`src/rtl/window_gen_3x3.sv`:
```
// ============================================================================
// Module   : window_gen_3x3
// Purpose  : Raster pixel stream to 3x3 neighbourhood window, two line buffers.
// Revision : 1.0
// ============================================================================
`default_nettype none

module window_gen_3x3 #(
    parameter int N     = 8,
    parameter int IMG_W = 8,
    parameter int IMG_H = 8,
    localparam int CW   = $clog2(IMG_W),
    localparam int RW   = $clog2(IMG_H)
) (
    input  logic          clk,
    input  logic          rst,
    input  logic          sof,
    input  logic          in_valid,
    input  logic [N-1:0]  in_pix,
    output logic [N-1:0]  w1,
    output logic [N-1:0]  w2,
    output logic [N-1:0]  w3,
    output logic [N-1:0]  w4,
    output logic [N-1:0]  w5,
    output logic [N-1:0]  w6,
    output logic [N-1:0]  w7,
    output logic [N-1:0]  w8,
    output logic [N-1:0]  w9,
    output logic          out_valid,
    output logic [RW-1:0] out_row,
    output logic [CW-1:0] out_col,
    output logic          frame_done
);

    localparam logic [CW-1:0] C_LAST_COL = CW'(IMG_W - 1);
    localparam logic [RW-1:0] C_LAST_ROW = RW'(IMG_H - 1);

    logic [CW-1:0] r_col;
    logic [RW-1:0] r_row;
    logic [N-1:0]  r_lb1 [IMG_W];
    logic [N-1:0]  r_lb2 [IMG_W];
    logic [N-1:0]  r_win [9];

    // sof coincident with a pixel makes that pixel position (0,0)
    logic [CW-1:0] w_col;
    logic [RW-1:0] w_row;
    logic          w_last_col;
    logic          w_last_row;
    logic          w_emit;
    logic [N-1:0]  w_p1;
    logic [N-1:0]  w_p2;

    assign w_col      = sof ? '0 : r_col;
    assign w_row      = sof ? '0 : r_row;
    assign w_last_col = (w_col == C_LAST_COL);
    assign w_last_row = (w_row == C_LAST_ROW);
    assign w_emit     = in_valid && (w_row >= RW'(2)) && (w_col >= CW'(2));
    assign w_p1       = r_lb1[IMG_W-1];
    assign w_p2       = r_lb2[IMG_W-1];

    always_ff @(posedge clk or negedge rst) begin
        if (!rst) begin
            r_col <= '0;
            r_row <= '0;
        end else if (in_valid) begin
            if (w_last_col) begin
                r_col <= '0;
                r_row <= w_last_row ? '0 : w_row + 1'b1;
            end else begin
                r_col <= w_col + 1'b1;
                r_row <= w_row;
            end
        end else if (sof) begin
            r_col <= '0;
            r_row <= '0;
        end
    end

    always_ff @(posedge clk or negedge rst) begin
        if (!rst) begin
            out_valid  <= 1'b0;
            frame_done <= 1'b0;
            out_row    <= '0;
            out_col    <= '0;
        end else begin
            out_valid  <= w_emit;
            frame_done <= in_valid && w_last_col && w_last_row;
            if (w_emit) begin
                out_row <= w_row - 1'b1;
                out_col <= w_col - 1'b1;
            end
        end
    end

    // Each line is IMG_W deep, so its tail is the pixel one row above
    always_ff @(posedge clk or negedge rst) begin
        if (!rst) begin
            for (int i = 0; i < IMG_W; i++) begin
                r_lb1[i] <= '0;
                r_lb2[i] <= '0;
            end
        end else if (in_valid) begin
            r_lb1[0] <= in_pix;
            r_lb2[0] <= w_p1;
            for (int i = 1; i < IMG_W; i++) begin
                r_lb1[i] <= r_lb1[i-1];
                r_lb2[i] <= r_lb2[i-1];
            end
        end
    end

    always_ff @(posedge clk or negedge rst) begin
        if (!rst) begin
            for (int i = 0; i < 9; i++) begin
                r_win[i] <= '0;
            end
        end else if (in_valid) begin
            r_win[0] <= r_win[1];
            r_win[1] <= r_win[2];
            r_win[2] <= w_p2;
            r_win[3] <= r_win[4];
            r_win[4] <= r_win[5];
            r_win[5] <= w_p1;
            r_win[6] <= r_win[7];
            r_win[7] <= r_win[8];
            r_win[8] <= in_pix;
        end
    end

    assign w1 = r_win[0];
    assign w2 = r_win[1];
    assign w3 = r_win[2];
    assign w4 = r_win[3];
    assign w5 = r_win[4];
    assign w6 = r_win[5];
    assign w7 = r_win[6];
    assign w8 = r_win[7];
    assign w9 = r_win[8];

endmodule

`default_nettype wire

```
`config.mk`:
```
export PLATFORM = ihp-sg13g2
export DESIGN_NAME = window_gen_3x3
export DESIGN_NICKNAME = d
export VERILOG_FILES = /design/src/rtl/window_gen_3x3.sv
export SDC_FILE = /design/constraint.sdc
export NUM_CORES = 1
export LEC_CHECK = 0
export ABC_AREA = 0
export BUFFER_PORTS_ARGS = -buffer_cell sg13g2_buf_2
export CORE_ASPECT_RATIO = 0.6
export CORE_MARGIN = 30
export CORE_UTILIZATION = 55
export DETAILED_ROUTE_END_ITERATION = 16
export GPL_ROUTABILITY_DRIVEN = 1
export HOLD_SLACK_MARGIN = 0.08
export PLACE_DENSITY = 0.8
export SYNTH_ARGS = -nofsm -noshare
export SYNTH_HDL_FRONTEND = slang
export SYNTH_SLANG_ARGS = --single-unit
```
`constraint.sdc`:
```
create_clock -name clk -period 0.9 [get_ports clk]
set_input_delay 0 -clock clk [delete_from_list [all_inputs] [get_ports clk]]
set_output_delay 0 -clock clk [all_outputs]
set_load 0.01 [all_outputs]
```
---- Yosys cells after proc, flatten, opt, wreduce, memory -nomap -nowiden ----
Cells that the tools add are included.
Widths: inputs -> output; s select.
word-level totals
  register bits after elaboration ......... 166
  output and inout bits ................... 80
  bits of input ports ..................... 12
  word-level logic and storage cells ...... 44
cells by class
  reductions and logical operators ........ 4
  order comparisons ....................... 2
  multiplexer cells ....................... 7
  eq/ne operators ......................... 2
  add/subtract/negate cells ............... 4
operators by type and width
  operator             number
  $mux 3               7
  $add 3x1->3 const B  2
  $eq 3x3->1 const B   2
  $ge 3x2->1 const B   2
  $sub 3x1->3 const B  2
  $logic_and 1x1->1    4

---- Depth between registers and ports, before layout ----
Gate-level depths: netlist of run 1.
  word-level depth ........................ 5
  mapped depth ............................ 5
  mapped depth without buffers ............ 3

---- Worst setup path after synthesis of run 1 ----
OpenSTA, ideal clock, no wires.
  path kind ............................... reg2reg
  from .................................... register r_col[1]
  to ...................................... register out_col[0]
  period minus slack after synthesis ...... 0.806 ns
  buffers on the path ..................... 2
  path slack .............................. 0.094 ns
  data required time ...................... 0.778 ns
  library setup time ...................... 0.122 ns
  arrival time ............................ 0.684 ns
  stages on the path, launching flop included .. 6
  cells stage by stage .................... dfrbpq_1 -> buf_8 -> nor2_2 -> nor4_2 -> buf_8 -> mux2_1
on the way
  cells in the longest elaborated chain, start to end .. 3
RTL lines
  what                    RTL line  text
  from (decl)             38        logic [CW-1:0] r_col;
  from (signal assigned)  70        r_col <= w_col + 1'b1;
  $mux 3                  n/a
  $ge 3x2->1              57        assign w_emit = in_valid && (w_row >= RW'(2)) && (w_col >= CW'(2));
  $logic_and 1x1->1       57
  named net w_emit        49        logic w_emit;
  to (signal assigned)    90        out_col <= w_col - 1'b1;
  to (decl)               31        output logic [CW-1:0] out_col,
The timed path passes the listed nets, and every way through them passes these cells.
A chain may end at the register's enable or synchronous reset.

==> results of run 1 <==
## report_power, final
part,internal [uW],switching [uW]
clock network,5280,2350
registers,13600,1070
logic,2090,1210
## worst max-delay path, stage by stage
cell and delay, ns:
sg13g2_dlygate4sd3_1 0.36, sg13g2_buf_2 0.16, sg13g2_buf_8 0.13, sg13g2_buf_8 0.08
sg13g2_buf_1 0.17, sg13g2_buf_1 0.17
## sequential cells by signal, indices dropped and copies added, names as in the netlist, 3 cells and up
| register | count |
|---|---|
| w2 | 8 |
| out_row | 3 |
| r_lb1 | 56 |
| w1 | 8 |
| r_lb2 | 56 |
| w_p2 | 8 |
| r_col | 3 |
| r_row | 3 |
| out_col | 3 |
| w3 | 8 |
| w_p1 | 8 |
## cells by family after synthesis
group / after synthesis / share of synthesized area
mux: 160 / 0.236
simple gates: 25 / 0.0201
flops: 166 / 0.662
buf+inv: 74 / 0.0722
compound gates: 3 / 0.00222
xor+xnor: 6 / 0.00709
## how the worst min path moves through the flow
stage | cells past startpoint | slack, ns | startpoint | to
2_1_floorplan | 0 | 0.1 | rst | frame_done$_DFF_PN0_
3_3_place_gp | 2 | 0.17 | sof | r_col[2]$_DFF_PN0_
3_5_place_dp | 2 | 0.18 | sof | r_col[1]$_DFF_PN0_
4_1_cts | 3 | 0.16 | sof | r_col[1]$_DFF_PN0_
5_1_grt | 3 | 0.17 | sof | r_col[1]$_DFF_PN0_
6_report | 3 | 0.17 | sof | r_col[1]$_DFF_PN0_
## timing repair
| item | CTS | global route |
|---|---|---|
| gates cloned | 0 | 0 |
| setup endpoints to repair | 2 | 7 |
| endpoints found under the hold margin | 41 | 0 |
| resized for setup | 1 | 3 |
| hold buffers | 13 | 0 |
| setup buffers | 0 | 0 |
| pin swaps | 0 | 0 |
## through the flow
| stage | cell area, um^2 | setup TNS (ns) | utilization | hold WS, ns |
|---|---|---|---|---|
| 5_1_grt | 15000 | 0 | 0.686 | 0.173 |
| 3_5_place_dp | 13200 | -34.30 | 0.606 | 0.177 |
| 4_1_cts | 15000 | 0 | 0.686 | 0.156 |
| 6_report | 15000 | 0 | 0.686 | 0.175 |
| 3_3_place_gp | 13200 | 0 | 0.605 | 0.170 |
| 2_1_floorplan | 12300 | 0 | - | 0.0970 |
## final cells by class
class,count,area share
Clock buffer,49,0.100
Clock inverter,6,0.00218
Inverter,2,0.00109
Multi-Input combinational cell,194,0.218
Sequential cell,166,0.543
Timing Repair Buffer,181,0.135
## per-layer routing
| metal | wire length (um) | vias up | share of wire | GRT usage |
|---|---|---|---|---|
| Metal2 | 10800 | 1697 | 0.58 | 0.150 |
| Metal3 | 7800 | 17 | 0.42 | 0.0862 |
| Metal1 | - | 1925 | - | - |
| Metal5 | 0 | - | 0 | 0 |
| Metal4 | 90 | 0 | 0.0048 | 0 |
## cells in the final DEF (no fill, tap or decap), types with 5 or more instances in the layout
cell type / instances
sg13g2_dfrbpq_1: 164
sg13g2_buf_2: 110
sg13g2_nand2b_1: 5
sg13g2_nor2_1: 6
sg13g2_inv_1: 7
sg13g2_buf_1: 33
sg13g2_mux2_1: 160
sg13g2_dlygate4sd3_1: 13
sg13g2_buf_8: 53
sg13g2_buf_16: 17
==> run summary, run 1 <==
CRITICAL PATH
--------------------------------------------------------------------------------------------------
Worst reg2reg setup slack ...........................................................      0.06 ns
Critical path class ................................................................. primary input to async pin
Worst setup SP type ................................................................. primary input
Capturing element type of the critical path .........................................    async pin
Largest driver fanout on the critical path ..........................................            8
Worst setup path endpoint ........................................................... w1[5]$_DFFE_PN0P_
Crit path arrival time ..............................................................      1.07 ns
CP Data Required Time ...............................................................      1.12 ns
Start point of the critical path ....................................................          rst
FF-to-FF End ........................................................................ out_row[1]$_DFFE_PN0P_
Length in cells of the worst reg-to-reg path ........................................            4
Reg2Reg Launch Point ................................................................ r_col[2]$_DFF_PN0_

FLOW RUN
--------------------------------------------------------------------------------------------------
Number of max-cap violations ........................................................            0

TIMING
--------------------------------------------------------------------------------------------------
Share of the clock period used by the worst path ....................................        0.943
Slew Viols, Final ...................................................................            0
Worst setup margin ..................................................................    0.0509 ns
Max transition margin ...............................................................        0.862
Finish-stage setup viols ............................................................            0
Number of failing hold endpoints at the final stage .................................            0
Final critical delay including setup and external delays ............................     0.849 ns
Max Fclk ............................................................................     1180 MHz
Final clock skew ....................................................................   0.00602 ns
Pins over their fanout limit ........................................................            1
RSZ-0062 raised after global routing ................................................        false
Worst slew pin tran .................................................................     0.345 ns

CLOCKING
--------------------------------------------------------------------------------------------------
CTS tree ............................................................................         done
Number of buffers on the longest clock path .........................................            3
Clock transition time at the flip-flop clock pins of the worst setup and hold paths .      0.02 ns
Number of sinks handled by clock tree synthesis .....................................          166
Clock root buffer master ............................................................ sg13g2_buf_8
Insertion delay to the later sink of the worst-skew pair ............................      0.36 ns
Htree depth .........................................................................            5
Clock buffers created by TritonCTS ..................................................           49

GLOBAL ROUTE
--------------------------------------------------------------------------------------------------
Gr usage total ......................................................................       0.0572
Global-route wire length before repair ..............................................     29800 um
Maximum number of pins on one net before global-route repair ........................           17
Antenna violations before repair ....................................................            0
Number of global-route vias before repair ...........................................         4179
Remaining global-route overflow .....................................................            0

ROUTE
--------------------------------------------------------------------------------------------------
Drt drc .............................................................................            0
Number of vias per cell .............................................................         6.09
Average wire per cell in the routed design ..........................................      31.3 um
Final routed wirelength across all metal layers .....................................     18700 um
Remaining antenna violation count ...................................................            0
Drt pass-1 iters ....................................................................            4
Iteration-0 DRC Markers .............................................................          128
DR vias .............................................................................         3639

POWER AND IR DROP
--------------------------------------------------------------------------------------------------
Areal power density over the cells .................................................. 1710 nW/um^2
Peak supply drop ....................................................................      20.7 mV
Pleak ...............................................................................     0.583 uW
Total power draw ....................................................................     25600 uW

FINAL LAYOUT
--------------------------------------------------------------------------------------------------
Register cell area after layout .....................................................    8140 um^2
Post-Layout Cell Count ..............................................................          598
Share of layout cells above drive strength 1 ........................................        0.318
Number of filler instances in the final layout ......................................          849
Multi-input gate area ...............................................................    3260 um^2
Number of antenna cells inserted ....................................................            0
Layout overhead on the synthesized area .............................................        21.9%
Post-layout net count ...............................................................          606

SYNTHESIS
--------------------------------------------------------------------------------------------------
Count of synthesis-stage warnings from yosys ........................................            1
Synthesized area per cell ...........................................................    28.3 um^2
Flop and latch count out of synthesis ...............................................          166
Net count after synthesis ...........................................................          446
Share of the synthesized area in the top cell type ..................................        0.662
Library cell with the highest instance count after synthesis ........................ sg13g2_dfrbpq_1
Post-synthesis cell type with the largest combined area ............................. sg13g2_dfrbpq_1
Share of synthesized area occupied by flip-flops and latches ........................        0.662
Main synth FF type .................................................................. sg13g2_dfrbpq_1
Cell count after synthesis ..........................................................          434
Count of different cell masters after synthesis .....................................           24
Top area cells in the synthesized netlist ........................................... sg13g2_dfrbpq_1 (66%), sg13g2_mux2_1 (24%), sg13g2_buf_8 (3.8%), sg13g2_buf_1 (2.9%), sg13g2_nand2b_1 (0.37%)
Cell area after synthesis ...........................................................   12300 um^2
Ranking of synthesized cells by instance count ...................................... sg13g2_dfrbpq_1 (166), sg13g2_mux2_1 (160), sg13g2_buf_1 (49), sg13g2_buf_8 (20), sg13g2_nor2_1 (6)

FLOORPLAN
--------------------------------------------------------------------------------------------------
Die Height ..........................................................................       176 um
Die outline area ....................................................................   44500 um^2
Tap cell instance count .............................................................            0
Row Count ...........................................................................           30
Die Span X ..........................................................................       253 um
Area of the core ....................................................................   21800 um^2
Initial core utilization ............................................................        0.563
I/O Pins ............................................................................           92

MIN PATH
--------------------------------------------------------------------------------------------------
Tightest Hold Check Type ............................................................ primary input to flop

PLACED DESIGN
--------------------------------------------------------------------------------------------------
Last weighted congestion value of the routability-driven placer .....................        0.509
Final HPWL DP .......................................................................     13400 um
# placed instances ..................................................................          530
IO buf count ........................................................................           91
Placement-stage worst setup slack ...................................................    -0.309 ns

RUN STATUS
--------------------------------------------------------------------------------------------------
Result of the run ................................................................... complete, but fails checks
Violated checks ..................................................................... fanout limit

Power figures use the tool's default switching activity.
==> run 2: changes to the inputs <==
==> constraint.sdc (replaced) <==
create_clock -name clk -period 0.8 [get_ports clk]
set_input_delay 0 -clock clk [delete_from_list [all_inputs] [get_ports clk]]
set_output_delay 0 -clock clk [all_outputs]
set_load 0.01 [all_outputs]
==> run summary, run 2 (same netlist as run 1, synthesis figures left out) <==
GLOBAL ROUTE
--------------------------------------------------------------------------------------------------
Number of global-route vias before repair ...........................................         4002
Metal2 Resource Use GR ..............................................................        0.143
Remaining global-route overflow .....................................................            0
Most heavily used metal layer in global routing .....................................       Metal2
GR Metal3 Demand/Resource ...........................................................       0.0818
Gr usage total ......................................................................       0.0544
Antenna violations before repair ....................................................            0
Metal4 Usage GRT ....................................................................            0
Maximum number of pins on one net before global-route repair ........................           17
Global-route wire length before repair ..............................................     28200 um

PLACED DESIGN
--------------------------------------------------------------------------------------------------
Final HPWL DP .......................................................................     13400 um
Last weighted congestion value of the routability-driven placer .....................        0.508
Dpl cell area .......................................................................   13300 um^2
Placement-stage worst setup slack ...................................................    -0.209 ns
IO buf count ........................................................................           91
# placed instances ..................................................................          527

TIMING
--------------------------------------------------------------------------------------------------
Max Fclk ............................................................................     1280 MHz
Slew Viols, Final ...................................................................            0
Number of failing hold endpoints at the final stage .................................            1
Max transition margin ...............................................................        0.905
Worst slew pin tran .................................................................     0.239 ns
RSZ-0062 raised after global routing ................................................         true
Final clock skew ....................................................................   0.00649 ns
Pins over their fanout limit ........................................................            1
Worst setup margin ..................................................................    0.0188 ns
Finish-stage setup viols ............................................................            0
WHS .................................................................................   -0.0102 ns
Final critical delay including setup and external delays ............................     0.781 ns
Share of the clock period used by the worst path ....................................        0.976

FLOORPLAN
--------------------------------------------------------------------------------------------------
Die Height ..........................................................................       176 um
I/O Pins ............................................................................           92
Initial core utilization ............................................................        0.563
Die outline area ....................................................................   44500 um^2
Die Span X ..........................................................................       253 um
Tap cell instance count .............................................................            0
Row Count ...........................................................................           30
Area of the core ....................................................................   21800 um^2

CLOCKING
--------------------------------------------------------------------------------------------------
Number of hold buffers added after cts ..............................................           14
Insertion delay to the later sink of the worst-skew pair ............................      0.36 ns
Number of buffers on the longest clock path .........................................            3
Clock root buffer master ............................................................ sg13g2_buf_8
Clock transition time at the flip-flop clock pins of the worst setup and hold paths .      0.03 ns
Htree depth .........................................................................            5
Number of sinks handled by clock tree synthesis .....................................          166
Clock buffers created by TritonCTS ..................................................           49
CTS tree ............................................................................         done

ROUTE
--------------------------------------------------------------------------------------------------
Iteration-0 DRC Markers .............................................................          133
Remaining antenna violation count ...................................................            0
Metal3 layer wire length in the routed design .......................................      7440 um
Drt drc .............................................................................            0
Average wire per cell in the routed design ..........................................      30.4 um
Final routed wirelength across all metal layers .....................................     18200 um
Routed Metal2 length ................................................................     10700 um
DR vias .............................................................................         3529
Number of vias per cell .............................................................         5.89
Wire length on Metal4 ...............................................................       108 um
Drt pass-1 iters ....................................................................            4

FINAL LAYOUT
--------------------------------------------------------------------------------------------------
Highest-count cells in the layout ignoring fill and taps ............................ sg13g2_dfrbpq_1 (161), sg13g2_mux2_1 (160), sg13g2_buf_2 (103)
Share of layout cells above drive strength 1 ........................................        0.321
Number of filler instances in the final layout ......................................          875
Layout overhead on the synthesized area .............................................        22.7%
Number of antenna cells inserted ....................................................            0
Post-layout net count ...............................................................          607
Area of all placed cells without fillers ............................................   15100 um^2
Largest registers ................................................................... r_lb1: 56 flops, r_lb2: 56 flops
Most common library cell in the layout ignoring fill and taps ....................... sg13g2_dfrbpq_1
Post-Layout Cell Count ..............................................................          599

MIN PATH
--------------------------------------------------------------------------------------------------
Hold path cells .....................................................................            4
Tightest Hold Check Type ............................................................ primary input to flop
Terminating pin of the worst hold path .............................................. frame_done$_DFF_PN0_
Beginning of the worst hold path ....................................................     in_valid

CRITICAL PATH
--------------------------------------------------------------------------------------------------
Critical path class ................................................................. flop to flop
CP Data Required Time ...............................................................      1.04 ns
FF-to-FF End ........................................................................ out_row[1]$_DFFE_PN0P_
Worst setup SP type .................................................................         flop
Crit path arrival time ..............................................................      1.02 ns
Reg2Reg Launch Point ................................................................ r_col[2]$_DFF_PN0_
Worst reg2reg setup slack ...........................................................      0.02 ns
Largest driver fanout on the critical path ..........................................            7
Length in cells of the worst reg-to-reg path ........................................            4
Capturing element type of the critical path .........................................         flop

FLOW RUN
--------------------------------------------------------------------------------------------------
Number of max-cap violations ........................................................            0

POWER AND IR DROP
--------------------------------------------------------------------------------------------------
Peak supply drop ....................................................................      15.4 mV
Areal power density over the cells .................................................. 1910 nW/um^2
Pleak ...............................................................................     0.575 uW

RUN STATUS
--------------------------------------------------------------------------------------------------
Violated checks ..................................................................... hold timing, fanout limit
Result of the run ................................................................... complete, but fails checks

run 2: timing repair:
| item | in CTS | in global routing |
|---|---|---|
| resized for setup | 4 | 4 |
| setup buffers | 0 | 4 |
| endpoints found under the setup margin | 7 | 8 |
| pin swaps | 1 | 2 |
| hold endpoints to repair | 40 | 2 |
run 2: area by class of cell:
cell class | instances | area, um^2 | share of cell area
flip-flops and latches | 166 | 8140 | 0.540
multi-input cells | 194 | 3270 | 0.217
repair buffers | 182 | 2110 | 0.140
clock buffers | 49 | 1500 | 0.0998
clock inverters | 6 | 32.7 | 0.00217
inverters | 2 | 16.3 | 0.00108
run 2: where the power goes:
part           switching (uW)  internal, uW  total [uW]
clock                    2630          5940        8570
sequential               1240         15300       16500
combinational            1330          2370        3700
total                    5190         23600       28800
run 2: worst max-delay path: stages (launching register included):
cell and delay (ns):
sg13g2_dfrbpq_2 0.20, sg13g2_nor2_2 0.04, sg13g2_nor4_2 0.11, sg13g2_buf_4 0.15, sg13g2_mux2_1 0.16
run 2: worst max-delay path by stage:
stage	slack, ns	from	to	depth (start not counted)
after floorplan	-0.006	r_col[1]$_DFF_PN0_	out_col[0]$_DFFE_PN0P_	5
after global placement	0.003	r_col[2]$_DFF_PN0_	out_row[0]$_DFFE_PN0P_	4
after detailed placement	-0.21	in_valid	r_lb1[42]$_DFFE_PN0P_	6
after CTS	0.01	r_row[1]$_DFF_PN0_	out_row[1]$_DFFE_PN0P_	4
after global routing	-0.02	r_col[2]$_DFF_PN0_	r_row[2]$_DFF_PN0_	3
final	0.02	r_col[2]$_DFF_PN0_	out_row[1]$_DFFE_PN0P_	4
run 2: per-layer routing:
layer | up-vias | part of all wire
Metal1 | 1922 | -
Metal2 | 1597 | 0.59
Metal3 | 10 | 0.41
Metal4 | 0 | 0.0059
Metal5 | - | 0
run 2: through the flow:
stage / util / total power [uW] / setup TNS (ns)
after global placement: 0.608 / 20200 / 0
after global routing: 0.691 / 29900 / -0.103
after CTS: 0.690 / 29100 / 0
after detailed placement: 0.608 / 20400 / -14.66
final: 0.691 / 28800 / 0
after floorplan: - / 18600 / -0.0348
==> run 3: changes to the inputs <==
--- a/config.mk
+++ b/config.mk
@@ -9,11 +9,11 @@
 export BUFFER_PORTS_ARGS = -buffer_cell sg13g2_buf_2
 export CORE_ASPECT_RATIO = 0.6
 export CORE_MARGIN = 30
-export CORE_UTILIZATION = 55
+export CORE_UTILIZATION = 57
 export DETAILED_ROUTE_END_ITERATION = 16
 export GPL_ROUTABILITY_DRIVEN = 1
 export HOLD_SLACK_MARGIN = 0.08
-export PLACE_DENSITY = 0.8
+export PLACE_DENSITY = 0.82
 export SYNTH_ARGS = -nofsm -noshare
 export SYNTH_HDL_FRONTEND = slang
 export SYNTH_SLANG_ARGS = --single-unit
==> run summary, run 3 (same netlist as run 1, synthesis figures left out) <==
FINAL LAYOUT
--------------------------------------------------------------------------------------------------
Register cell area after layout .....................................................    8140 um^2
Highest-count cells in the layout ignoring fill and taps ............................ sg13g2_dfrbpq_1 (161), sg13g2_mux2_1 (160), sg13g2_buf_2 (110)
Number of filler instances in the final layout ......................................          830
Post-Layout Cell Count ..............................................................          595
Layout overhead on the synthesized area .............................................        21.7%
Multi-input gate area ...............................................................    3260 um^2
Largest registers ................................................................... r_lb1: 56 flops, r_lb2: 56 flops
Number of antenna cells inserted ....................................................            0
Post-layout net count ...............................................................          603
Share of layout cells above drive strength 1 ........................................        0.329
Most common library cell in the layout ignoring fill and taps ....................... sg13g2_dfrbpq_1

FLOORPLAN
--------------------------------------------------------------------------------------------------
Die Height ..........................................................................       174 um
I/O Pins ............................................................................           92
Die Span X ..........................................................................       250 um
Die outline area ....................................................................   43300 um^2
Initial core utilization ............................................................        0.573
Tap cell instance count .............................................................            0
Row Count ...........................................................................           30
Area of the core ....................................................................   21400 um^2

ROUTE
--------------------------------------------------------------------------------------------------
Drt pass-1 iters ....................................................................            4
Drt drc .............................................................................            0
Average wire per cell in the routed design ..........................................      31.3 um
Iteration-0 DRC Markers .............................................................          148
DR vias .............................................................................         3579
Remaining antenna violation count ...................................................            0
Number of vias per cell .............................................................         6.02
Final routed wirelength across all metal layers .....................................     18600 um

TIMING
--------------------------------------------------------------------------------------------------
Worst setup margin ..................................................................   -0.0910 ns
Worst slew pin tran .................................................................     0.215 ns
WHS .................................................................................    -0.174 ns
Final critical delay including setup and external delays ............................     0.891 ns
Finish-stage setup viols ............................................................           11
Final clock skew ....................................................................   0.00512 ns
Number of failing hold endpoints at the final stage .................................            7
Max transition margin ...............................................................        0.914
Slew Viols, Final ...................................................................            0
Pins over their fanout limit ........................................................            1
Share of the clock period used by the worst path ....................................         1.11
RSZ-0062 raised after global routing ................................................         true
Max Fclk ............................................................................     1120 MHz

GLOBAL ROUTE
--------------------------------------------------------------------------------------------------
Gr usage total ......................................................................       0.0572
Remaining global-route overflow .....................................................            0
Global-route wire length before repair ..............................................     28700 um
Maximum number of pins on one net before global-route repair ........................           17
Antenna violations before repair ....................................................            0
Number of global-route vias before repair ...........................................         4028

POWER AND IR DROP
--------------------------------------------------------------------------------------------------
Switching Power .....................................................................      5200 uW
Fraction of power consumed by sequential logic ......................................        0.573
Areal power density over the cells .................................................. 1930 nW/um^2
Combinational share of power ........................................................        0.129
Clock share of power ................................................................        0.298
Switch share ........................................................................        0.181
Int Power ...........................................................................     23600 uW
Pleak ...............................................................................     0.558 uW
Peak supply drop ....................................................................      32.1 mV

CLOCKING
--------------------------------------------------------------------------------------------------
Htree depth .........................................................................            5
Insertion delay to the later sink of the worst-skew pair ............................      0.36 ns
Number of hold buffers added after cts ..............................................           12
Number of buffers on the longest clock path .........................................            3
CTS tree ............................................................................         done
Clock buffers created by TritonCTS ..................................................           49
Number of sinks handled by clock tree synthesis .....................................          166
Clock transition time at the flip-flop clock pins of the worst setup and hold paths .      0.02 ns
Clock root buffer master ............................................................ sg13g2_buf_8

RUN STATUS
--------------------------------------------------------------------------------------------------
Violated checks ..................................................................... hold timing, fanout limit, setup timing
Result of the run ................................................................... complete, but fails checks

CRITICAL PATH
--------------------------------------------------------------------------------------------------
Capturing element type of the critical path .........................................         flop
Critical path class ................................................................. flop to flop
Crit path arrival time ..............................................................      1.13 ns
Worst setup SP type .................................................................         flop
Largest driver fanout on the critical path ..........................................            7
CP Data Required Time ...............................................................      1.04 ns

PLACED DESIGN
--------------------------------------------------------------------------------------------------
Final HPWL DP .......................................................................     13500 um
Placement-stage worst setup slack ...................................................    -0.104 ns
Last weighted congestion value of the routability-driven placer .....................        0.492
# placed instances ..................................................................          522
IO buf count ........................................................................           91

MIN PATH
--------------------------------------------------------------------------------------------------
Tightest Hold Check Type ............................................................ primary input to flop

FLOW RUN
--------------------------------------------------------------------------------------------------
Number of max-cap violations ........................................................            0

==> run 3: cell count changes in the layout (fill, tap and decap cells not counted), sizes merged <==
| cell | before | now |
|---|---|---|
| buf | 218 | 215 |
| dlygate4sd3 | 13 | 12 |
==> run 3: repair_timing <==
action                                  in CTS  in global routing
setup buffers                                2                  4
endpoints found under the hold margin       51                 11
pin swaps                                    2                  6
endpoints found under the setup margin       7                 11
gates resized for setup                      4                  4
==> run 3: metal layers <==
metal / track usage / wire length (um) / vias to the layer above
Metal1: - / - / 1913
Metal4: 0 / 199 / 0
Metal2: 0.150 / 10900 / 1645
Metal3: 0.0855 / 7510 / 21
Metal5: 0 / 0 / -
==> run 3: layout make-up <==
cell class,count,share of cell area
flip-flops and latches,166,0.545
multi-input cells,194,0.218
repair buffers,178,0.133
clock buffers,49,0.101
clock inverters,6,0.00219
inverters,2,0.00109
==> run 3: path summary, 6_finish.rpt <==
check                                 startpoint                      to  slack (ns)  depth (start not counted)
min                                          sof      r_row[0]$_DFF_PN0_       -0.17                          2
max                           r_col[1]$_DFF_PN0_  out_col[1]$_DFFE_PN0P_       -0.09                          4
max in group asynchronous                    rst       w3[3]$_DFFE_PN0P_        0.15                          5
min reg2reg                r_lb1[16]$_DFFE_PN0P_    r_lb1[8]$_DFFE_PN0P_        0.31                          1
max reg2reg                   r_col[1]$_DFF_PN0_  out_col[1]$_DFFE_PN0P_       -0.09                          4
min in group asynchronous                    rst       w3[4]$_DFFE_PN0P_        0.37                          3
==> run 3: per-stage QoR <==
stage | hold slack (ns) | power, uW | util | TNS [ns] | area [um^2]
after CTS | -0.196 | 29100 | 0.695 | -0.377 | 14900
after global routing | -0.190 | 29900 | 0.697 | -1.05 | 14900
after floorplan | 0.0970 | 18600 | - | -0.0348 | 12300
after detailed placement | 0.188 | 20400 | 0.613 | -0.585 | 13200
after global placement | 0.180 | 20200 | 0.613 | 0 | 13200
final | -0.174 | 28800 | 0.697 | -0.591 | 14900
==> run 3: critical path: stages, from the launching register on <==
cell and delay (ns):
sg13g2_dfrbpq_2 0.18, sg13g2_nor2_2 0.04, sg13g2_nor4_2 0.19, sg13g2_buf_4 0.18, sg13g2_mux2_1 0.17
==> run 3: power by group through the flow <==
stage | Combinational, uW | Clock, uW | Sequential [uW]
finish | 3720 | 8570 | 16500
global placement | 3690 | 0 | 16500
global route | 4070 | 9040 | 16800
CTS | 3850 | 8670 | 16600
floorplan | 2370 | 0 | 16300
detailed placement | 3750 | 0 | 16600
